This run uses the IHP SG13G2 PDK with a modified .lib file. The gates' delay, capacitance and power values were changed, so the results differ from those of the original IHP SG13G2. The other PDK files (.lef, .gds, wire RC) are unchanged.

[config.mk]
export PLATFORM = ihp-sg13g2
export DESIGN_NAME = vlsu_txn_sched
export DESIGN_NICKNAME = d
export VERILOG_FILES = /design/src/rtl/vlsu_txn_sched.sv
export SDC_FILE = /design/constraint.sdc
export NUM_CORES = 1
export LEC_CHECK = 0
export BUFFER_PORTS_ARGS = -buffer_cell sg13g2_buf_2
export CORE_UTILIZATION = 51
export DETAILED_ROUTE_END_ITERATION = 12
export LIB_FILES = /design/modified/sg13g2_stdcell_typ_1p20V_25C.lib
export MAX_ROUTING_LAYER = Metal4
export PLACE_DENSITY = 0.82
export SLEW_MARGIN = 10
export SYNTH_ARGS = -nofsm -noshare
export SYNTH_HDL_FRONTEND = slang
export SYNTH_SLANG_ARGS = --single-unit
[constraint.sdc]
create_clock -name clk_i -period 1.1 [get_ports clk_i]
set_clock_uncertainty 0.1 [all_clocks]
set_input_delay 0.055 -clock clk_i [delete_from_list [all_inputs] [get_ports clk_i]]
set_output_delay 0.055 -clock clk_i [all_outputs]
set_load 0.01 [all_outputs]
[src/rtl/vlsu_txn_sched.sv]
// Vector LSU AXI transaction scheduler: arbitrates load/store bursts onto AR/AW, enforces
// read/write ordering by draining before a direction switch. Optional macro: VLSU_TXN_SCHED_PERF_EN.
module vlsu_txn_sched #(
   parameter int unsigned MaxOutstanding  = 8,
   parameter int unsigned SwitchThreshold = 4,
   localparam int unsigned CntWidth       = $clog2(MaxOutstanding + 1)
) (
   input  logic                clk_i,
   input  logic                rst_i,
   input  logic                ld_req_valid_i,
   output logic                ld_req_ready_o,
   input  logic                st_req_valid_i,
   output logic                st_req_ready_o,
   output logic                ar_valid_o,
   input  logic                ar_ready_i,
   output logic                aw_valid_o,
   input  logic                aw_ready_i,
   input  logic                r_last_hs_i,
   input  logic                b_hs_i,
   output logic [CntWidth-1:0] ld_outstanding_o,
   output logic [CntWidth-1:0] st_outstanding_o,
   output logic                idle_o,
   output logic                err_o,
   output logic [31:0]         perf_switches_o
);

   localparam int unsigned GntWidth = $clog2(SwitchThreshold + 1);
   localparam logic [CntWidth-1:0] MaxCnt = CntWidth'(MaxOutstanding);
   localparam logic [GntWidth-1:0] ThrCnt = GntWidth'(SwitchThreshold);

   typedef enum logic [2:0] {StIdle, StLd, StSt, StDrainLd, StDrainSt} state_e;

   state_e              state_q, state_d;
   logic [CntWidth-1:0] ld_cnt_q, ld_cnt_d, st_cnt_q, st_cnt_d;
   logic [GntWidth-1:0] grant_cnt_q, grant_cnt_d, grant_inc;
   logic                last_ld_q, last_ld_d;
   logic                err_q, err_d;
   logic                ld_issue_ok, st_issue_ok, ar_hs, aw_hs;

   assign ld_issue_ok    = (state_q == StLd) && (ld_cnt_q < MaxCnt);
   assign st_issue_ok    = (state_q == StSt) && (st_cnt_q < MaxCnt);
   assign ar_valid_o     = ld_req_valid_i & ld_issue_ok;
   assign ld_req_ready_o = ar_ready_i & ld_issue_ok;
   assign aw_valid_o     = st_req_valid_i & st_issue_ok;
   assign st_req_ready_o = aw_ready_i & st_issue_ok;
   assign ar_hs          = ar_valid_o & ar_ready_i;
   assign aw_hs          = aw_valid_o & aw_ready_i;

   // Include this cycle's grant so the switch lands on the edge of the Nth grant, not N+1.
   assign grant_inc = ((ar_hs | aw_hs) && (grant_cnt_q != ThrCnt)) ? grant_cnt_q + 1'b1
                                                                   : grant_cnt_q;

   always_comb begin
      state_d = state_q;
      unique case (state_q)
         StIdle: begin
            if (ld_req_valid_i && (!st_req_valid_i || !last_ld_q)) state_d = StLd;
            else if (st_req_valid_i)                               state_d = StSt;
         end
         StLd: begin
            if (st_req_valid_i && (!ld_req_valid_i || grant_inc >= ThrCnt)) state_d = StDrainLd;
            else if (!ld_req_valid_i && !st_req_valid_i && ld_cnt_q == '0)  state_d = StIdle;
         end
         StSt: begin
            if (ld_req_valid_i && (!st_req_valid_i || grant_inc >= ThrCnt)) state_d = StDrainSt;
            else if (!ld_req_valid_i && !st_req_valid_i && st_cnt_q == '0)  state_d = StIdle;
         end
         StDrainLd: if (ld_cnt_q == '0) state_d = StSt;
         StDrainSt: if (st_cnt_q == '0) state_d = StLd;
         default:   state_d = StIdle;
      endcase
   end

   always_comb begin
      grant_cnt_d = (state_d != state_q) ? '0 : grant_inc;
      last_ld_d   = last_ld_q;
      if (state_d == StLd && state_q != StLd) last_ld_d = 1'b1;
      if (state_d == StSt && state_q != StSt) last_ld_d = 1'b0;
   end

   // Issue and completion in the same cycle cancel; a completion at zero is an error, no wrap.
   always_comb begin
      ld_cnt_d = ld_cnt_q;
      st_cnt_d = st_cnt_q;
      err_d    = err_q;
      if (ar_hs && !r_last_hs_i) begin
         ld_cnt_d = ld_cnt_q + 1'b1;
      end else if (!ar_hs && r_last_hs_i) begin
         if (ld_cnt_q == '0) err_d = 1'b1;
         else                ld_cnt_d = ld_cnt_q - 1'b1;
      end
      if (aw_hs && !b_hs_i) begin
         st_cnt_d = st_cnt_q + 1'b1;
      end else if (!aw_hs && b_hs_i) begin
         if (st_cnt_q == '0) err_d = 1'b1;
         else                st_cnt_d = st_cnt_q - 1'b1;
      end
   end

   always_ff @(posedge clk_i or posedge rst_i) begin
      if (rst_i) begin
         state_q     <= StIdle;
         ld_cnt_q    <= '0;
         st_cnt_q    <= '0;
         grant_cnt_q <= '0;
         last_ld_q   <= 1'b0;
         err_q       <= 1'b0;
      end else begin
         state_q     <= state_d;
         ld_cnt_q    <= ld_cnt_d;
         st_cnt_q    <= st_cnt_d;
         grant_cnt_q <= grant_cnt_d;
         last_ld_q   <= last_ld_d;
         err_q       <= err_d;
      end
   end

`ifdef VLSU_TXN_SCHED_PERF_EN
   logic [31:0] perf_q;

   always_ff @(posedge clk_i or posedge rst_i) begin
      if (rst_i) begin
         perf_q <= '0;
      end else if (state_d != state_q && (state_d == StDrainLd || state_d == StDrainSt)) begin
         perf_q <= perf_q + 32'd1;
      end
   end

   assign perf_switches_o = perf_q;
`else
   assign perf_switches_o = '0;
`endif

   assign ld_outstanding_o = ld_cnt_q;
   assign st_outstanding_o = st_cnt_q;
   assign idle_o           = (state_q == StIdle) && (ld_cnt_q == '0) && (st_cnt_q == '0);
   assign err_o            = err_q;

endmodule

[ihp-sg13g2_excerpts/config.mk]
# Some lines of ihp-sg13g2/config.mk
# A value set with ?= is a default, which the design's own settings replace.
export DONT_USE_CELLS += \
sg13g2_lgcp_1 \
sg13g2_sighold \
sg13g2_slgcp_1 \
sg13g2_dfrbp_2
export CORE_MARGIN ?= 17.5
export PLACE_DENSITY ?= 0.65
export MIN_ROUTING_LAYER    ?= Metal2
export MAX_ROUTING_LAYER    ?= Metal5
[ihp-sg13g2_excerpts/tech.lef]
# Some lines of ihp-sg13g2/lef/sg13g2_tech.lef
LAYER Metal1
  TYPE ROUTING ;
  DIRECTION HORIZONTAL ;
  PITCH 0.42 ;
  WIDTH 0.16 ;
END Metal1
LAYER Metal2
  TYPE ROUTING ;
  DIRECTION VERTICAL ;
  PITCH 0.48 ;
  WIDTH 0.20 ;
END Metal2
LAYER Metal3
  TYPE ROUTING ;
  DIRECTION HORIZONTAL ;
  PITCH 0.42 ;
  WIDTH 0.20 ;
END Metal3
LAYER Metal4
  TYPE ROUTING ;
  DIRECTION VERTICAL ;
  PITCH 0.48 ;
  WIDTH 0.20 ;
END Metal4
LAYER Metal5
  TYPE ROUTING ;
  DIRECTION HORIZONTAL ;
  PITCH 0.42 ;
  WIDTH 0.20 ;
END Metal5
# Some lines of ihp-sg13g2/lef/sg13g2_stdcell.lef
SITE CoreSite
  CLASS CORE ;
  SIZE 0.48 BY 3.78 ;
END CoreSite
[ihp-sg13g2_excerpts/setRC.tcl]
# Some lines of ihp-sg13g2/setRC.tcl
# kohm/um and pF/um, for estimates until the routed wires are extracted.
set_layer_rc -layer Metal2 -resistance 2.53519E-03 -capacitance 1.69121E-04
set_layer_rc -layer Metal3 -resistance 1.54329E-03 -capacitance 1.82832E-04
set_layer_rc -layer Metal4 -resistance 6.31424E-04 -capacitance 1.66454E-04
set_layer_rc -layer Metal5 -resistance 6.84051E-04 -capacitance 8.57431E-05
set_wire_rc -signal -resistance 2.07259E-03 -capacitance 1.73072E-04
set_wire_rc -clock -resistance 2.48603E-03 -capacitance 1.44812E-04
[ihp-sg13g2_excerpts/modified/cells.lib]
/* modified .lib: these are not the original PDK's values */
/* Excerpt of the modified library that the flow read. It holds, for a selection of cell families,
   the type with the most total area after synthesis of run 1. It also covers part of the worst
   setup path after layout of run 1. Delay tables are given for some arcs of that path, cut to the
   rows and columns near its slews and loads. Where several tables fit an arc's edges, the slowest
   sets its delay; tables that set no delay on this path are left out. Further tables are examples,
   with their first few index points only. Everything else is left out. */
/* /design/modified/sg13g2_stdcell_typ_1p20V_25C.lib (modified) */
library (sg13g2_stdcell_typ_1p20V_25C) {
  delay_model : table_lookup;
  capacitive_load_unit (1,pf);
  leakage_power_unit : "1pW";
  time_unit : "1ns";
  voltage_unit : "1V";
  input_threshold_pct_fall : 50;
  input_threshold_pct_rise : 50;
  nom_voltage : 1.2;
  output_threshold_pct_fall : 50;
  output_threshold_pct_rise : 50;
  slew_lower_threshold_pct_fall : 20;
  slew_lower_threshold_pct_rise : 20;
  slew_upper_threshold_pct_fall : 80;
  slew_upper_threshold_pct_rise : 80;
  power_lut_template (POWER_7x7ds1) {
    variable_1 : input_transition_time;
    variable_2 : total_output_net_capacitance;
  }
  lu_table_template (TIMING_DELAY_7x7ds1) {
    variable_1 : input_net_transition;
    variable_2 : total_output_net_capacitance;
  }
  power_lut_template (passive_POWER_7x1ds1) {
    variable_1 : input_transition_time;
  }
  cell (sg13g2_a21oi_1) {
    area : 9.072;
    cell_leakage_power : 81.2787;
    pin (Y) {
      direction : "output";
      function : "!((A1*A2)+B1)";
      timing () {
        related_pin : "B1";
        timing_sense : negative_unate;
        timing_type : combinational;
        when : "(A1 * !A2)";
        cell_rise (TIMING_DELAY_7x7ds1) {
          index_1 ("0.0186, 0.0966, 0.174");
          index_2 ("0.001, 0.0234");
          values ( \
            "0.035844, 0.144084", \
            "0.0578941, 0.172626", \
            "0.0713309, 0.199846" \
          );
        }
      }
      internal_power () {
        related_pin : "B1";
        rise_power (POWER_7x7ds1) {
          index_1 ("0.0186, 0.0966");
          index_2 ("0.001, 0.0234");
          values ( \
            "0.00288826, 0.00346453", \
            "0.00281171, 0.00314401" \
          );
        }
      }
    }
    pin (A1) {
      direction : "input";
      capacitance : 0.00382768;
      rise_capacitance : 0.00379212;
      fall_capacitance : 0.00386324;
    }
    pin (A2) {
      direction : "input";
      capacitance : 0.00387285;
      rise_capacitance : 0.00393169;
      fall_capacitance : 0.00381401;
    }
    pin (B1) {
      direction : "input";
      capacitance : 0.00365543;
      rise_capacitance : 0.00374498;
      fall_capacitance : 0.00356589;
    }
  }
  cell (sg13g2_and2_1) {
    area : 9.072;
    cell_leakage_power : 72.9333;
    pin (X) {
      direction : "output";
      function : "(A*B)";
      timing () {
        related_pin : "A";
        timing_sense : positive_unate;
        timing_type : combinational;
        cell_rise (TIMING_DELAY_7x7ds1) {
          index_1 ("0.0186, 0.0966");
          index_2 ("0.001, 0.0234");
          values ( \
            "0.0464082, 0.0945574", \
            "0.068941, 0.117772" \
          );
        }
      }
    }
    pin (A) {
      direction : "input";
      capacitance : 0.00277139;
      rise_capacitance : 0.00277336;
      fall_capacitance : 0.00276941;
    }
    pin (B) {
      direction : "input";
      capacitance : 0.00276437;
      rise_capacitance : 0.00282256;
      fall_capacitance : 0.00270619;
    }
  }
  cell (sg13g2_buf_1) {
    area : 7.2576;
    cell_leakage_power : 70.6029;
    pin (X) {
      direction : "output";
      function : "A";
      timing () {
        related_pin : "A";
        timing_sense : positive_unate;
        timing_type : combinational;
        cell_rise (TIMING_DELAY_7x7ds1) {
          index_1 ("0.0186, 0.0966");
          index_2 ("0.001, 0.0234, 0.039");
          values ( \
            "0.0283295, 0.0657295, 0.0905679", \
            "0.0472954, 0.08506, 0.109939" \
          );
        }
      }
      internal_power () {
        related_pin : "A";
        rise_power (POWER_7x7ds1) {
          index_1 ("0.0186, 0.0966");
          index_2 ("0.001, 0.0234, 0.039");
          values ( \
            "0.00474297, 0.00508327, 0.00507453", \
            "0.00451773, 0.00479666, 0.00486041" \
          );
        }
      }
    }
    pin (A) {
      direction : "input";
      capacitance : 0.00264817;
      rise_capacitance : 0.00268249;
      fall_capacitance : 0.00261384;
    }
  }
  cell (sg13g2_dfrbpq_1) {
    area : 48.9888;
    cell_leakage_power : 362.466;
    pin (Q) {
      direction : "output";
      function : "IQ";
      timing () {
        related_pin : "CLK";
        timing_sense : non_unate;
        timing_type : rising_edge;
        cell_fall (TIMING_DELAY_7x7ds1) {
          index_1 ("0.0186, 0.0966");
          index_2 ("0.0234, 0.039");
          values ( \
            "0.131744, 0.153551", \
            "0.155517, 0.17741" \
          );
        }
      }
    }
    pin (CLK) {
      direction : "input";
      capacitance : 0.00304665;
      rise_capacitance : 0.00326629;
      fall_capacitance : 0.0027904;
      internal_power () {
        rise_power (passive_POWER_7x1ds1) {
          index_1 ("0.0186, 0.0966, 0.174");
          values ( \
            "0.0109363, 0.0105539, 0.01058" \
          );
        }
      }
    }
    pin (D) {
      direction : "input";
      capacitance : 0.00156158;
      rise_capacitance : 0.00155048;
      fall_capacitance : 0.00157269;
    }
    pin (RESET_B) {
      direction : "input";
      capacitance : 0.00559533;
      rise_capacitance : 0.00560625;
      fall_capacitance : 0.00558622;
    }
    ff (IQ,IQN) {
      clear : "RESET_B'";
      clocked_on : "CLK";
      next_state : "D";
    }
  }
  cell (sg13g2_inv_1) {
    area : 5.4432;
    cell_leakage_power : 46.6224;
    pin (Y) {
      direction : "output";
      function : "!(A)";
      timing () {
        related_pin : "A";
        timing_sense : negative_unate;
        timing_type : combinational;
        cell_rise (TIMING_DELAY_7x7ds1) {
          index_1 ("0.0186, 0.0966");
          index_2 ("0.001, 0.0234, 0.039");
          values ( \
            "0.0108993, 0.0449954, 0.0679126", \
            "0.0211117, 0.0675109, 0.0913413" \
          );
        }
      }
    }
    pin (A) {
      direction : "input";
      capacitance : 0.00295347;
      rise_capacitance : 0.00300678;
      fall_capacitance : 0.00290018;
    }
  }
  cell (sg13g2_mux2_1) {
    area : 18.144;
    cell_leakage_power : 118.243;
    pin (X) {
      direction : "output";
      function : "(!S*A0)+(S*A1)";
      timing () {
        related_pin : "A0";
        timing_sense : positive_unate;
        timing_type : combinational;
        cell_rise (TIMING_DELAY_7x7ds1) {
          index_1 ("0.0186, 0.0966");
          index_2 ("0.001, 0.0234, 0.039");
          values ( \
            "0.0606548, 0.114873, 0.148953", \
            "0.08792, 0.142394, 0.176548" \
          );
        }
      }
    }
    pin (A0) {
      direction : "input";
      capacitance : 0.00367033;
      rise_capacitance : 0.00372637;
      fall_capacitance : 0.00361427;
    }
    pin (A1) {
      direction : "input";
      capacitance : 0.00380769;
      rise_capacitance : 0.00386351;
      fall_capacitance : 0.00375186;
    }
    pin (S) {
      direction : "input";
      capacitance : 0.00666641;
      rise_capacitance : 0.0067275;
      fall_capacitance : 0.00660532;
    }
  }
  cell (sg13g2_nand2_1) {
    area : 7.2576;
    pin (Y) {
      direction : "output";
      function : "!(A*B)";
      timing () {
        related_pin : "B";
        timing_sense : negative_unate;
        timing_type : combinational;
        cell_fall (TIMING_DELAY_7x7ds1) {
          index_1 ("0.0186, 0.0966");
          index_2 ("0.001, 0.0234");
          values ( \
            "0.0291005, 0.106385", \
            "0.0495464, 0.137" \
          );
        }
      }
    }
    pin (A) {
      direction : "input";
      capacitance : 0.00288593;
      rise_capacitance : 0.00292764;
      fall_capacitance : 0.00284422;
    }
    pin (B) {
      direction : "input";
      capacitance : 0.00297812;
      rise_capacitance : 0.00309603;
      fall_capacitance : 0.0028602;
    }
  }
  cell (sg13g2_nand3b_1) {
    area : 12.7008;
    cell_leakage_power : 100.893;
    pin (Y) {
      direction : "output";
      function : "!(!A_N*B*C)";
      timing () {
        related_pin : "B";
        timing_sense : negative_unate;
        timing_type : combinational;
        cell_rise (TIMING_DELAY_7x7ds1) {
          index_1 ("0.0186, 0.0966");
          index_2 ("0.001, 0.0234");
          values ( \
            "0.0242164, 0.0773935", \
            "0.0473409, 0.113387" \
          );
        }
      }
    }
    pin (A_N) {
      direction : "input";
      capacitance : 0.00222256;
      rise_capacitance : 0.00225252;
      fall_capacitance : 0.00219259;
    }
    pin (B) {
      direction : "input";
      capacitance : 0.00297309;
      rise_capacitance : 0.00307879;
      fall_capacitance : 0.00286738;
    }
    pin (C) {
      direction : "input";
      capacitance : 0.00298984;
      rise_capacitance : 0.00311115;
      fall_capacitance : 0.00286853;
    }
  }
  cell (sg13g2_nor2_1) {
    area : 7.2576;
    cell_leakage_power : 48.0956;
    pin (Y) {
      direction : "output";
      function : "!(A+B)";
      timing () {
        related_pin : "B";
        timing_sense : negative_unate;
        timing_type : combinational;
        cell_rise (TIMING_DELAY_7x7ds1) {
          index_1 ("0.0186, 0.0966");
          index_2 ("0.001, 0.0234");
          values ( \
            "0.0212662, 0.10073", \
            "0.034991, 0.121913" \
          );
        }
      }
    }
    pin (A) {
      direction : "input";
      capacitance : 0.00282783;
      rise_capacitance : 0.00280133;
      fall_capacitance : 0.00285434;
    }
    pin (B) {
      direction : "input";
      capacitance : 0.00271473;
      rise_capacitance : 0.00278328;
      fall_capacitance : 0.00264617;
    }
  }
  cell (sg13g2_o21ai_1) {
    area : 9.072;
    cell_leakage_power : 53.1888;
    pin (Y) {
      direction : "output";
      function : "!((A1+A2)*B1)";
      timing () {
        related_pin : "B1";
        timing_sense : negative_unate;
        timing_type : combinational;
        when : "(!A1 * A2)";
        cell_fall (TIMING_DELAY_7x7ds1) {
          index_1 ("0.0186, 0.0966");
          index_2 ("0.001, 0.0234");
          values ( \
            "0.0183195, 0.0752526", \
            "0.0307912, 0.098943" \
          );
        }
      }
    }
    pin (A1) {
      direction : "input";
      capacitance : 0.00337155;
      rise_capacitance : 0.00346418;
      fall_capacitance : 0.00327892;
    }
    pin (A2) {
      direction : "input";
      capacitance : 0.0033406;
      rise_capacitance : 0.00352754;
      fall_capacitance : 0.00315366;
    }
    pin (B1) {
      direction : "input";
      capacitance : 0.00320963;
      rise_capacitance : 0.00329962;
      fall_capacitance : 0.00311964;
    }
  }
  cell (sg13g2_or2_1) {
    area : 9.072;
    cell_leakage_power : 59.7454;
    pin (X) {
      direction : "output";
      function : "(A+B)";
      timing () {
        related_pin : "A";
        timing_sense : positive_unate;
        timing_type : combinational;
        cell_rise (TIMING_DELAY_7x7ds1) {
          index_1 ("0.0186, 0.0966, 0.174");
          index_2 ("0.001, 0.0234");
          values ( \
            "0.0281833, 0.0611705", \
            "0.0467652, 0.080014", \
            "0.0587485, 0.092432" \
          );
        }
      }
    }
    pin (A) {
      direction : "input";
      capacitance : 0.00288844;
      rise_capacitance : 0.00287738;
      fall_capacitance : 0.00289948;
    }
    pin (B) {
      direction : "input";
      capacitance : 0.00268763;
      rise_capacitance : 0.00274828;
      fall_capacitance : 0.00262697;
    }
  }
  cell (sg13g2_tielo) {
    area : 7.2576;
    cell_leakage_power : 31.2379;
    pin (L_LO) {
      direction : "output";
      function : "0";
    }
  }
  cell (sg13g2_xnor2_1) {
    area : 14.5152;
    cell_leakage_power : 91.5405;
    pin (Y) {
      direction : "output";
      function : "!(A^B)";
      timing () {
        related_pin : "A";
        timing_sense : non_unate;
        timing_type : combinational;
        cell_rise (TIMING_DELAY_7x7ds1) {
          index_1 ("0.0186, 0.0966");
          index_2 ("0.001, 0.0234, 0.039");
          values ( \
            "0.0364454, 0.124898, 0.185152", \
            "0.0548983, 0.146451, 0.206949" \
          );
        }
      }
    }
    pin (A) {
      direction : "input";
      capacitance : 0.00798294;
      rise_capacitance : 0.00803007;
      fall_capacitance : 0.00793581;
    }
    pin (B) {
      direction : "input";
      capacitance : 0.0072254;
      rise_capacitance : 0.00725565;
      fall_capacitance : 0.00719515;
    }
  }
}
The following results are with the modified .lib, not the original.
### After elaboration in Yosys (flattened, before gate mapping)

Index checks and enable logic that the tools add are counted.

* register bits after elaboration: 16

* add/subtract/negate cells: 5
* magnitude comparators: 3
* equal/unequal tests: 12
* muxes and demuxes: 25
* bitwise operators: 7
* reduce and logical (&&, ||, !) cells: 35

Operators with widths (count)
* $mux 3: 10
* $mux 4: 6
* $logic_and 1x1->1: 17
* $pmux 3 s5: 1
* $eq 3x2->1 const B: 3
* $add 4x1->4 const B: 2
* $logic_not 4->1: 2
* $lt 4x4->1 const B: 2
* $mux 1: 8
* $sub 4x1->4 const B: 2
* $logic_not 1->1: 7
* $and 1x1->1: 6
* $eq 3x1->1 const B: 2
* $reduce_bool 2->1: 3
* $ne 2x2->1 const B: 2
* $reduce_and 2->1: 2
* $add 3x1->3 const B: 1
* $eq 3x3->1 const B: 1
* $ge 3x3->1 const B: 1
* $logic_not 3->1: 1
* $logic_or 1x1->1: 3
* $ne 3x1->1 const B: 1
* $ne 3x2->1 const B: 1
* $ne 3x3->1: 1
* 2 further kinds: 2

### Longest topological paths before layout

Gate-level depths: netlist of run 1.

* depth in word-level cells: 16
* gate-level depth with buffers: 8

### Worst setup path after synthesis of run 1

Ideal clock, no wire load.

* path kind: flip-flop to flip-flop
* start point: register state_q[0]
* end point: register last_ld_q
* data arrival time: 694 ps
* required time: 926 ps
* slack: 232 ps
* cell stages (with the launch flop): 7
* path buffers: 0
* clock period less this slack: 868 ps
* cell sequence: dfrbpq_1 > nor2b_2 > nand4_1 > a21oi_1 > nor4_1 > or3_1 > a21o_1

* cells in the longest elaborated chain, start to end: 15
* elaborated cells between the ends (all ways): 36
* classes of those cells: order compare: 1; eq/ne: 8; mux: 11; bitwise: 5; reduce/logical: 11

RTL lines
* from (decl): RTL line 33 `state_e state_q, state_d;`
* from (signal assigned): RTL line 102 `state_q <= StIdle;`
* from (signal assigned): RTL line 109 `state_q <= state_d;`
* $eq 3x1->1 / $eq 3x2->1 (equally long branches): RTL line 40, 55, 41
* $logic_and 1x1->1, on equally long branches: RTL line 40, 41
* $and 1x1->1, on equally long branches: RTL line 42, 44
* $and 1x1->1, on equally long branches: RTL line 46, 47
* $or 1x1->1: RTL line 50 `assign grant_inc = ((ar_hs | aw_hs) && (grant_cnt_q != ThrCnt)) ? grant_cnt_q + 1'b1`
* $logic_and 1x1->1: RTL line 50
* $mux 3: RTL line 50
* $ge 3x3->1: RTL line 61, 65
* $logic_or 1x1->1, on equally long branches: RTL line 65, 61
* $logic_and 1x1->1, on equally long branches: RTL line 65, 61
* $mux 3, on equally long branches: RTL line 65, 61
* $pmux 3 s5: RTL line 55 `unique case (state_q)`
* $eq 3x2->1 / $eq 3x1->1 (equally long branches): RTL line 78, 77
* $logic_and 1x1->1, on equally long branches: RTL line 78, 77
* $mux 1 / $reduce_bool 2->1 (equally long branches)
* to (signal assigned): RTL line 113 `last_ld_q <= last_ld_d;`
* to (decl): RTL line 36 `logic last_ld_q, last_ld_d;`

Parallel ways exist; a longest one is shown, timed or not.
A chain may end at the register's enable or synchronous reset.

### Worst setup path after layout of run 1

* start point: register state_q[2]
* end point: register st_cnt_q[2] (netlist: st_outstanding_o[2])

* cells in the longest elaborated chain, start to end: 8
* elaborated cells between the ends (all ways): 11
* classes of those cells: eq/ne: 2; mux: 1; bitwise: 2; reduce/logical: 6

RTL lines
* $eq 3x2->1 *: RTL line 41 `assign st_issue_ok = (state_q == StSt) && (st_cnt_q < MaxCnt);`
* $logic_and 1x1->1 *: RTL line 41
* $and 1x1->1 *: RTL line 44 `assign aw_valid_o = st_req_valid_i & st_issue_ok;`
* $and 1x1->1 *: RTL line 47 `assign aw_hs = aw_valid_o & aw_ready_i;`
* $logic_not 1->1: RTL line 94 `end else if (!aw_hs && b_hs_i) begin`
* $logic_and 1x1->1: RTL line 94
* $reduce_bool 2->1 (no line)
* $reduce_and 2->1 (no line)
* to (signal assigned): RTL line 111 `st_cnt_q <= st_cnt_d;`
* to (decl): RTL line 34 `logic [CntWidth-1:0] ld_cnt_q, ld_cnt_d, st_cnt_q, st_cnt_d;`

Every way passes the cells marked *; elsewhere a longest branch is shown, timed or not.

### Use of the excerpt's cells after synthesis of run 1

Cells by type
* dfrbpq_1: count 16, total area 783.8 µm²
* buf_1: count 32, total area 232.2 µm²
* a21oi_1: count 16, total area 145.2 µm²
* nor2_1: count 15, total area 108.9 µm²
* nand3b_1: count 7, total area 88.9 µm²
* o21ai_1: count 9, total area 81.6 µm²
* nand2_1: count 9, total area 65.3 µm²
* and2_1: count 7, total area 63.5 µm²
* xnor2_1: count 3, total area 43.5 µm²
* inv_1: count 7, total area 38.1 µm²
* mux2_1: count 1, total area 18.1 µm²
* or2_1: count 2, total area 18.1 µm²
* tielo: count 1, total area 7.3 µm²
* other types (18): count 50, total area 551.5 µm²
* all cells: count 175, total area 2246.2 µm²

### Worst setup path after layout of run 1, arc by arc

With extracted wires. A load is pins plus wire; the timer also models wire resistance, so a delay can differ from the table's value at that load.

* path kind: flip-flop to flip-flop
* launch clock arrival: 0.0975 ns

Arcs
* dfrbpq_1: arc CLK to Q, edges rise to fall, wire delay to the input 0.0000 ns, input transition 0.0273 ns, fanout 8, load 0.0317 pF, arc delay 0.1456 ns, output arrival 0.2431 ns
* nor2_1: arc B to Y, edges fall to rise, wire delay to the input 0.0005 ns, input transition 0.0646 ns, fanout 2, load 0.0092 pF, arc delay 0.0600 ns, output arrival 0.3036 ns
* nand4_1: arc C to Y, edges rise to fall, wire delay to the input 0.0001 ns, input transition 0.0581 ns, fanout 5, load 0.0279 pF, arc delay 0.2551 ns, output arrival 0.5588 ns
* nor2_2: arc B to Y, edges fall to rise, wire delay to the input 0.0002 ns, input transition 0.2708 ns, fanout 4, load 0.0164 pF, arc delay 0.0910 ns, output arrival 0.6500 ns
* nand2_1: arc B to Y, edges rise to fall, wire delay to the input 0.0002 ns, input transition 0.0760 ns, fanout 3, load 0.0134 pF, arc delay 0.0910 ns, output arrival 0.7412 ns
* nand3b_1: arc B to Y, edges fall to rise, wire delay to the input 0.0000 ns, input transition 0.0785 ns, fanout 1, load 0.0058 pF, arc delay 0.0553 ns, output arrival 0.7965 ns
* o21ai_1: arc B1 to Y, edges rise to fall, wire delay to the input 0.0001 ns, input transition 0.0426 ns, fanout 1, load 0.0040 pF, arc delay 0.0304 ns, output arrival 0.8269 ns
* a21oi_1: arc B1 to Y, edges fall to rise, wire delay to the input 0.0000 ns, input transition 0.0296 ns, fanout 1, load 0.0020 pF, arc delay 0.0439 ns, output arrival 0.8709 ns

* data arrival time: 0.8709 ns
* required time: 1.0274 ns
* slack: 0.1566 ns

The following results are with the modified .lib, not the original.
==> results of run 1 <==
## tightest hold or removal path, stage by stage
cell and delay (ps):
buf_2 40, nor2_2 30, nand3_1 40, a21oi_1 40
## placed cells by master (no fill, tap or decap), types with 4 or more instances in the layout
master / n
nand2_1: 9
nand3_1: 7
and2_1: 7
a21oi_1: 16
dfrbpq_1: 16
buf_2: 26
nor4_1: 5
tielo: 32
nand2b_1: 6
and4_1: 4
buf_1: 10
nor2_1: 15
nand4_1: 4
nand3b_1: 7
o21ai_1: 9
inv_1: 7
## registers in the layout, indices dropped and copies added, names as in the netlist
signal            flops
err_o                 1
grant_cnt_q           3
last_ld_q             1
ld_outstanding_o      4
st_outstanding_o      4
state_q               3
## final cells by class
type	instances	share of cell area
Tie cell	32	0.0912
Inverter	7	0.0150
Sequential cell	16	0.308
Multi-Input combinational cell	117	0.458
Clock buffer	5	0.0178
Timing Repair Buffer	32	0.110
## cell families after synthesis
family	count (synthesis)	synth area share
other	1	0.00323
XOR/XNOR	6	0.0388
AO/OA/AOI/OAI	30	0.129
multiplexers	1	0.00808
flip-flops	16	0.349
buffers and inverters	41	0.128
AND/OR/NAND/NOR	80	0.343
## cell usage after synthesis (2+ instances only)
library cell	count	area [sq um]
or2_1	2	18.1
nand3b_1	7	88.9
nor2_2	2	21.8
nand2_1	9	65.3
nor2b_1	3	27.2
a21o_1	3	38.1
inv_1	7	38.1
buf_2	2	18.1
dfrbpq_1	16	784
o21ai_1	9	81.6
nor4_1	5	54.4
xor2_1	3	43.5
nand3_1	7	63.5
and2_1	7	63.5
a21oi_1	16	145
nor3_1	3	27.2
buf_1	32	232
nor2_1	15	109
nand4_1	4	43.5
nor2b_2	2	25.4
nand2b_1	6	54.4
xnor2_1	3	43.5
and4_1	4	58.1
## metrics by stage
stage / hold slack, ps / area [sq um] / setup slack [ps] / total power, W / cells
3_3_place_gp: 84.1 / 2480 / 215 / 0.00216 / 203
2_1_floorplan: 59.5 / 2470 / 232 / 0.00190 / 206
3_5_place_dp: 82.5 / 2480 / 188 / 0.00220 / 203
5_1_grt: 11.7 / 2550 / 68.5 / 0.00258 / 209
6_report: 17.9 / 2550 / 157 / 0.00242 / 209
4_1_cts: 13.0 / 2550 / 180 / 0.00241 / 209
## layer usage
| metal | global-route usage | vias up |
|---|---|---|
| Metal1 | - | 623 |
| Metal3 | 0.0881 | 27 |
| Metal2 | 0.182 | 543 |
| Metal4 | 0.00236 | 0 |
| Metal5 | - | - |
## power breakdown
group          switching [W]  internal, W
registers           0.000148      0.00102
clock network       0.000134    0.0000753
logic               0.000586     0.000448
## worst paths after layout
kind | endpoint | slack [ps] | cells past startpoint
worst min-delay path | st_outstanding_o[3] | 20 | 4
worst max-delay path | st_outstanding_o[2] | 160 | 7
min in group asynchronous | st_outstanding_o[1] | 190 | 3
worst max register to register | st_outstanding_o[2] | 160 | 7
max in group asynchronous | ld_outstanding_o[0] | 540 | 4
worst min register to register | err_o | 100 | 1
## what timing repair did
item                                    4_1_cts  5_1_grt
endpoints found under the setup margin        0        0
hold buffers                                  1        0
hold endpoints to repair                      1        0
==> impl_metrics.csv, run 1 <==
group,metric,value,unit
run_status,status,"finished clean",
routing,wirelength,4.63,mm
routing,drc,0,
setup_path,worstPathRequired,1030,ps
logic_synthesis,yosysWarnings,1,
worst_hold_path,hold_class,"primary input to flop",
routing,wl_metal3,1.89,mm
cells_and_area,final_nets,219,
cells_and_area,fill_cells,249,
die,die_w,101,microns
setup_path,cp.buffers_inverters,0,
clock_tree,cts.path.max_buffers,2,
setup_path,cpLargestDelayFamily,"simple AND/OR/NAND/NOR gates",
routing,wl_metal4,137,microns
setup_path,endpoint_kind,"flop",
cells_and_area,drive_above_1_share,0.148,
die,start_util,0.532,
clock_tree,cts_buffers,5,
sta,min_period,943,ps
place,gp_congestion,0.672,
worst_hold_path,hp-start,"b_hs_i",
setup_path,cp-startpoint,"state_q[2]",
logic_synthesis,synth_cells,175,
cells_and_area,seq_area,784,sq um
global_route,grt_max_degree,9,
clock_tree,cts_tree,"done",
clock_tree,clk_latency,100,ps
global_route,grt_pass1_wl,7.52,mm
setup_path,critPathKind,"flop to flop",
die,ios,54,
die,core_area,4230,sq um
setup_path,worstPathArrival,870,ps
global_route,gr-usage-all-layers,0.0905,
die,rows,17,
sta,timing.final.crit_share,0.858,
setup_path,slowest_delay,260,ps
clock_tree,cts.sinks,16,
logic_synthesis,syn-cell-area,2250,sq um
cells_and_area,antenna_cells,0,
clock_tree,cts_setup_buffers,0,
setup_path,r2r-start,"state_q[2]",
die,die_y,101,microns
global_route,antenna_found_initial,0,
sta,slew_headroom,0.892,
sta,fmax,1.06,GHz
sta,finalSetupTns,0,ps
setup_path,slowest_stage,"nand4_1",
sta,rsz0062_at_grt,"false",
setup_path,cp-start-kind,"flop",
routing,detail_route.wl_per_cell,22.2,microns
logic_synthesis,ys_types,31,
power_and_ir_drop,vdd_drop_max,11600,uV
routing,viasPerCell,5.71,
setup_path,crit_fanout,8,
clock_tree,cts.reportedPaths.clkPinSlew,30,ps
die,tap_cells,0,
sta,final_hold_viol_count,0,
cells_and_area,utilization,0.602,
cells_and_area,area_delta_synth_final,13.3,%
global_route,first_global_vias,1250,
job,maxCapViolCount,0,
routing,dr.pass1.iters,4,
clock_tree,cts_resized,0,
clock_tree,ctsRootBufferMaster,"buf_2",
die,die_area,10300,sq um
routing,wl_metal2,2.60,mm
logic_synthesis,ys.flop_type,"dfrbpq_1",
power_and_ir_drop,power_density,949,nW/um^2
sta,setup_violations,0,
sta,finalMaxSlewViolations,0,
clock_tree,htreeDepth,2,
logic_synthesis,ys_ff_latch,16,
routing,initialDrtViolationCount,59,
place,io_buffers,21,
sta,drv_fanout,0,
logic_synthesis,yosysSeqAreaShare,0.349,
routing,detail-route-antenna-nets,0,
sta,tightest_slew,271,ps
cells_and_area,multiInputGateArea,1170,sq um
setup_path,crit_chain,"nor2_1 -> nand4_1 -> nor2_2 -> nand2_1 -> nand3b_1 -> o21ai_1 -> a21oi_1",
logic_synthesis,syn_avg_cell_area,12.8,sq um
routing,top_layer,"Metal4",
routing,vias,1193,
place,dp_hpwl,3.77,mm
power_and_ir_drop,p_leak,63.8,nW
global_route,grt_overflow,0,
No activity file was read; power rests on OpenSTA's default activity.
==> run 2: changes to the inputs <==
--- a/config.mk
+++ b/config.mk
@@ -10,7 +10,7 @@
 export DETAILED_ROUTE_END_ITERATION = 12
 export LIB_FILES = /design/modified/sg13g2_stdcell_typ_1p20V_25C.lib
 export MAX_ROUTING_LAYER = Metal4
-export PLACE_DENSITY = 0.82
+export PLACE_DENSITY = 0.92
 export SLEW_MARGIN = 10
 export SYNTH_ARGS = -nofsm -noshare
 export SYNTH_HDL_FRONTEND = slang
The following results are with the modified .lib, not the original.
==> impl_metrics.csv, run 2 (same netlist as run 1, synthesis figures left out) <==
group,metric,value,unit
run_status,status,"finished clean",
die,start_util,0.532,
sta,final_hold_viol_count,0,
clock_tree,cts.path.max_buffers,2,
routing,detail_route.wl_per_cell,21.7,microns
setup_path,ff2ff_path_depth,8,
sta,timing.final.crit_share,0.820,
cells_and_area,layout_common_cells,"tielo (32), buf_2 (26), a21oi_1 (16), dfrbpq_1 (16), nor2_1 (15)",
clock_tree,htreeDepth,2,
cells_and_area,drive_above_1_share,0.148,
routing,initialDrtViolationCount,71,
sta,slew_headroom,0.927,
job,maxCapViolCount,0,
cells_and_area,finalNonFillerCells,210,
clock_tree,cts.sinks,16,
die,ios,54,
routing,viasPerCell,5.73,
die,die_y,101,microns
die,rows,17,
setup_path,cp-start-kind,"flop",
worst_hold_path,hold_class,"primary input to flop",
power_and_ir_drop,power_density,943,nW/um^2
sta,finalSetupTns,0,ps
die,tap_cells,0,
cells_and_area,area_delta_synth_final,13.7,%
global_route,gr-usage-all-layers,0.0881,
setup_path,critPathKind,"flop to flop",
die,die_w,101,microns
power_and_ir_drop,p_leak,63.4,nW
clock_tree,cts.reportedPaths.clkPinSlew,30,ps
clock_tree,cts_buffers,5,
routing,wirelength,4.56,mm
setup_path,worstPathArrival,830,ps
cells_and_area,fill_cells,251,
cells_and_area,antenna_cells,0,
sta,tightest_slew,182,ps
place,gp_congestion,0.658,
global_route,first_global_vias,1187,
global_route,grt_max_degree,9,
sta,min_period,902,ps
setup_path,crit_fanout,6,
cells_and_area,final_common_cell,"tielo",
sta,drv_fanout,0,
global_route,grt_pass1_wl,7.34,mm
clock_tree,ctsRootBufferMaster,"buf_2",
routing,dr.pass1.iters,4,
place,io_buffers,21,
sta,fmax,1.11,GHz
clock_tree,cts_resized,0,
cells_and_area,multiInputGateArea,1170,sq um
place,dp_cells,204,
clock_tree,cts_tree,"done",
global_route,antenna_found_initial,0,
sta,rsz0062_at_grt,"false",
die,die_area,10300,sq um
die,core_area,4230,sq um
power_and_ir_drop,vdd_drop_max,6560,uV
place,dp_hpwl,3.66,mm
cells_and_area,final_nets,220,
sta,setup_violations,0,
sta,finalMaxSlewViolations,0,
clock_tree,clk_latency,100,ps
worst_hold_path,hold_depth,4,
clock_tree,cts_setup_buffers,0,
routing,detail-route-antenna-nets,0,
global_route,grt_overflow,0,
routing,drc,0,
cells_and_area,seq_area,784,sq um
routing,vias,1203,
setup_path,endpoint_kind,"flop",
clock_tree,postCtsHoldBufs,0,
setup_path,worstPathRequired,1030,ps
[run 2: where the power goes]
group | switching, W | internal (W)
registers | 0.000139 | 0.00102
logic | 0.000583 | 0.000449
clock network | 0.000137 | 0.0000753
[run 2: worst max-delay path: stages (launching register included)]
cell      delay (ps)
dfrbpq_1         140
buf_1             60
nor2b_2           50
and4_1           140
nor3_1            30
nor4_1           140
or2_1             70
nand3_1           60
nor2_1            30
[run 2: cell type report]
type | instances | share of cell area
Timing Repair Buffer | 33 | 0.112
Sequential cell | 16 | 0.307
Tie cell | 32 | 0.0910
Clock buffer | 5 | 0.0178
Multi-Input combinational cell | 117 | 0.457
Inverter | 7 | 0.0149
[run 2: per-stage QoR]
stage | hold WS, ps | power [W] | instance area, sq um | setup slack [ps] | util
after global placement | 83.2 | 0.00216 | 2490 | 234 | 0.590
after global routing | 12.8 | 0.00258 | 2550 | 126 | 0.604
after detailed placement | 85.0 | 0.00218 | 2490 | 225 | 0.590
final | 20.5 | 0.00241 | 2550 | 198 | 0.604
after CTS | 2.77 | 0.00240 | 2540 | 211 | 0.600
after floorplan | 59.5 | 0.00190 | 2470 | 232 | -
[run 2: per-layer routing]
layer,wire length [microns],vias to the layer above,track usage
Metal5,0,-,-
Metal4,199,0,0.000945
Metal3,1860,31,0.0843
Metal2,2510,549,0.181
Metal1,-,623,-
[run 2: final timing paths]
kind / from / slack [ps] / endpoint
max: state_q[1] / 200 / grant_cnt_q[2]
min: b_hs_i / 20 / st_outstanding_o[3]
max reg2reg: state_q[1] / 200 / grant_cnt_q[2]
min reg2reg: err_o / 90 / err_o
max in group asynchronous: rst_i / 510 / grant_cnt_q[1]
min in group asynchronous: rst_i / 220 / last_ld_q
==> run 3: changes to the inputs <==
--- a/config.mk
+++ b/config.mk
@@ -6,11 +6,11 @@
 export NUM_CORES = 1
 export LEC_CHECK = 0
 export BUFFER_PORTS_ARGS = -buffer_cell sg13g2_buf_2
-export CORE_UTILIZATION = 51
+export CORE_UTILIZATION = 46
 export DETAILED_ROUTE_END_ITERATION = 12
 export LIB_FILES = /design/modified/sg13g2_stdcell_typ_1p20V_25C.lib
 export MAX_ROUTING_LAYER = Metal4
-export PLACE_DENSITY = 0.92
+export PLACE_DENSITY = 0.88
 export SLEW_MARGIN = 10
 export SYNTH_ARGS = -nofsm -noshare
 export SYNTH_HDL_FRONTEND = slang
==> constraint.sdc (replaced) <==
create_clock -name clk_i -period 0.8 [get_ports clk_i]
set_clock_uncertainty 0.1 [all_clocks]
set_input_delay 0.04 -clock clk_i [delete_from_list [all_inputs] [get_ports clk_i]]
set_output_delay 0.04 -clock clk_i [all_outputs]
set_load 0.01 [all_outputs]
The following results are with the modified .lib, not the original.
==> impl_metrics.csv, run 3 (same netlist as run 1, synthesis figures left out) <==
group,metric,value,unit
die,rows,18,
setup_path,worstPathArrival,750,ps
setup_path,cp-startpoint,"state_q[0]",
setup_path,r2r-start,"state_q[0]",
job,maxCapViolCount,0,
setup_path,cp-start-kind,"flop",
run_status,status,"finished, violations left",
setup_path,crit_chain,"nor2b_2 -> and4_1 -> buf_1 -> o21ai_1 -> nor2_2 -> xor2_1 -> nand3_1 -> nor2_2",
sta,min_period,822,ps
setup_path,endpoint_kind,"flop",
routing,detail-route-antenna-nets,0,
sta,drv_fanout,0,
sta,postLayoutSetupSlackWorst,-21.9,ps
global_route,grt_pass1_wl,8.22,mm
setup_path,cpLargestDelayFamily,"simple AND/OR/NAND/NOR gates",
cells_and_area,drive_above_1_share,0.273,
die,start_util,0.474,
clock_tree,cts.sinks,16,
clock_tree,cts.path.max_buffers,2,
die,die_y,105,microns
routing,viasPerCell,5.44,
global_route,antenna_found_initial,0,
sta,fmax,1.22,GHz
power_and_ir_drop,p_int,0.00244,W
sta,tightest_slew,140,ps
setup_path,worstPathRequired,730,ps
setup_path,crit_top_cell,"nor2_2",
power_and_ir_drop,clkPwrFrac,0.112,
sta,rsz0062_at_grt,"true",
cells_and_area,fill_cells,263,
global_route,grt_max_degree,9,
cells_and_area,seq_area,791,sq um
clock_tree,clk_latency,100,ps
clock_tree,htreeDepth,2,
sta,slew_headroom,0.944,
cells_and_area,area_delta_synth_final,32.4,%
global_route,gr-usage-all-layers,0.0940,
power_and_ir_drop,power_density,1290,nW/um^2
routing,wirelength,5.42,mm
routing,detail_route.wl_per_cell,22.4,microns
run_status,violations,"setup timing",
clock_tree,cts_buffers,5,
cells_and_area,antenna_cells,0,
cells_and_area,multiInputGateArea,1290,sq um
cells_and_area,final_nets,249,
sta,finalMaxSlewViolations,0,
power_and_ir_drop,switching_share,0.362,
place,dp_hpwl,3.97,mm
place,io_buffers,21,
power_and_ir_drop,p_comb_frac,0.481,
routing,dr.pass1.iters,4,
worst_hold_path,hold_class,"primary input to flop",
global_route,grt_overflow,0,
worst_hold_path,hp-start,"r_last_hs_i",
sta,timing.final.crit_share,1.03,
clock_tree,cts_tree,"done",
routing,drc,0,
setup_path,crit_fanout,4,
clock_tree,ctsRootBufferMaster,"buf_4",
clock_tree,cts.reportedPaths.clkPinSlew,20,ps
cells_and_area,final_common_cell,"buf_1",
sta,finalSetupTns,-40.5,ps
setup_path,slowest_stage,"dfrbpq_2",
sta,final_hold_viol_count,0,
setup_path,cp.buffers_inverters,1,
power_and_ir_drop,p_leak,71.1,nW
setup_path,critPathKind,"flop to flop",
power_and_ir_drop,pwr-share-seq,0.407,
power_and_ir_drop,vdd_drop_max,12300,uV
setup_path,slowest_delay,120,ps
die,core_area,4740,sq um
cells_and_area,utilization,0.628,
die,die_area,11000,sq um
routing,vias,1316,
routing,initialDrtViolationCount,119,
cells_and_area,layout_common_cells,"buf_1 (36), tielo (32), buf_2 (26), dfrbpq_1 (12)",
die,tap_cells,0,
global_route,first_global_vias,1307,
power_and_ir_drop,power.switching,0.00138,W
die,die_w,105,microns
place,gp_congestion,0.669,
die,ios,54,
sta,setup_violations,5,
==> run 3: what timing repair did <==
item / 4_1_cts / 5_1_grt
hold buffers: 1 / 0
resized for setup: 5 / 27
pin swaps: 1 / 16
endpoints found under the hold margin: 1 / 0
endpoints found under the setup margin: 4 / 17
setup buffers: 1 / 10
==> run 3: through the flow <==
step	total power (W)	std cells	worst slack (ps)	area, sq um	hold slack (ps)
after global placement	0.00307	224	0.824	2640	83.9
after CTS	0.00359	234	5.09	2790	20.6
after global routing	0.00409	242	-53.0	2970	41.4
after floorplan	0.00262	206	-13.5	2480	29.5
after detailed placement	0.00311	224	-10.8	2640	92.3
final	0.00383	242	-21.9	2970	28.2
==> run 3: layer usage <==
layer | track usage | wire [microns] | vias to the layer above | part of all wire
Metal2 | 0.193 | 3170 | 569 | 0.58
Metal4 | 0.000447 | 244 | 0 | 0.045
Metal1 | - | - | 689 | -
Metal5 | - | 0 | - | 0
Metal3 | 0.0895 | 2010 | 58 | 0.37
==> run 3: path summary, 6_finish.rpt <==
| path | slack [ps] | endpoint | depth (start not counted) |
|---|---|---|---|
| hold reg to reg | 90 | err_o | 1 |
| min in group asynchronous | 210 | st_outstanding_o[1] | 3 |
| max in group asynchronous | 230 | grant_cnt_q[1] | 4 |
| setup reg to reg | -20 | grant_cnt_q[2] | 8 |
| setup / recovery | -20 | grant_cnt_q[2] | 8 |
| hold / removal | 30 | ld_outstanding_o[2] | 4 |
==> run 3: tightest hold or removal path, stage by stage <==
cell and delay, ps:
buf_2 40, nor2_2 20, nand2_1 50, a221oi_1 60
==> run 3: cell type report <==
cell class,instances,share of cell area
sequential,16,0.266
multi-input combinational,117,0.433
inverter,7,0.0128
clock buffer,8,0.0317
tie,32,0.0781
timing repair buffer,62,0.178
==> run 3: power by group through the flow <==
stage               Sequential [W]  Clock (W)  Combinational [W]
floorplan                  0.00165          0           0.000970
global placement           0.00152          0            0.00155
detailed placement         0.00153          0            0.00158
CTS                        0.00153   0.000437            0.00162
global route               0.00158   0.000472            0.00204
finish                     0.00156   0.000427            0.00184
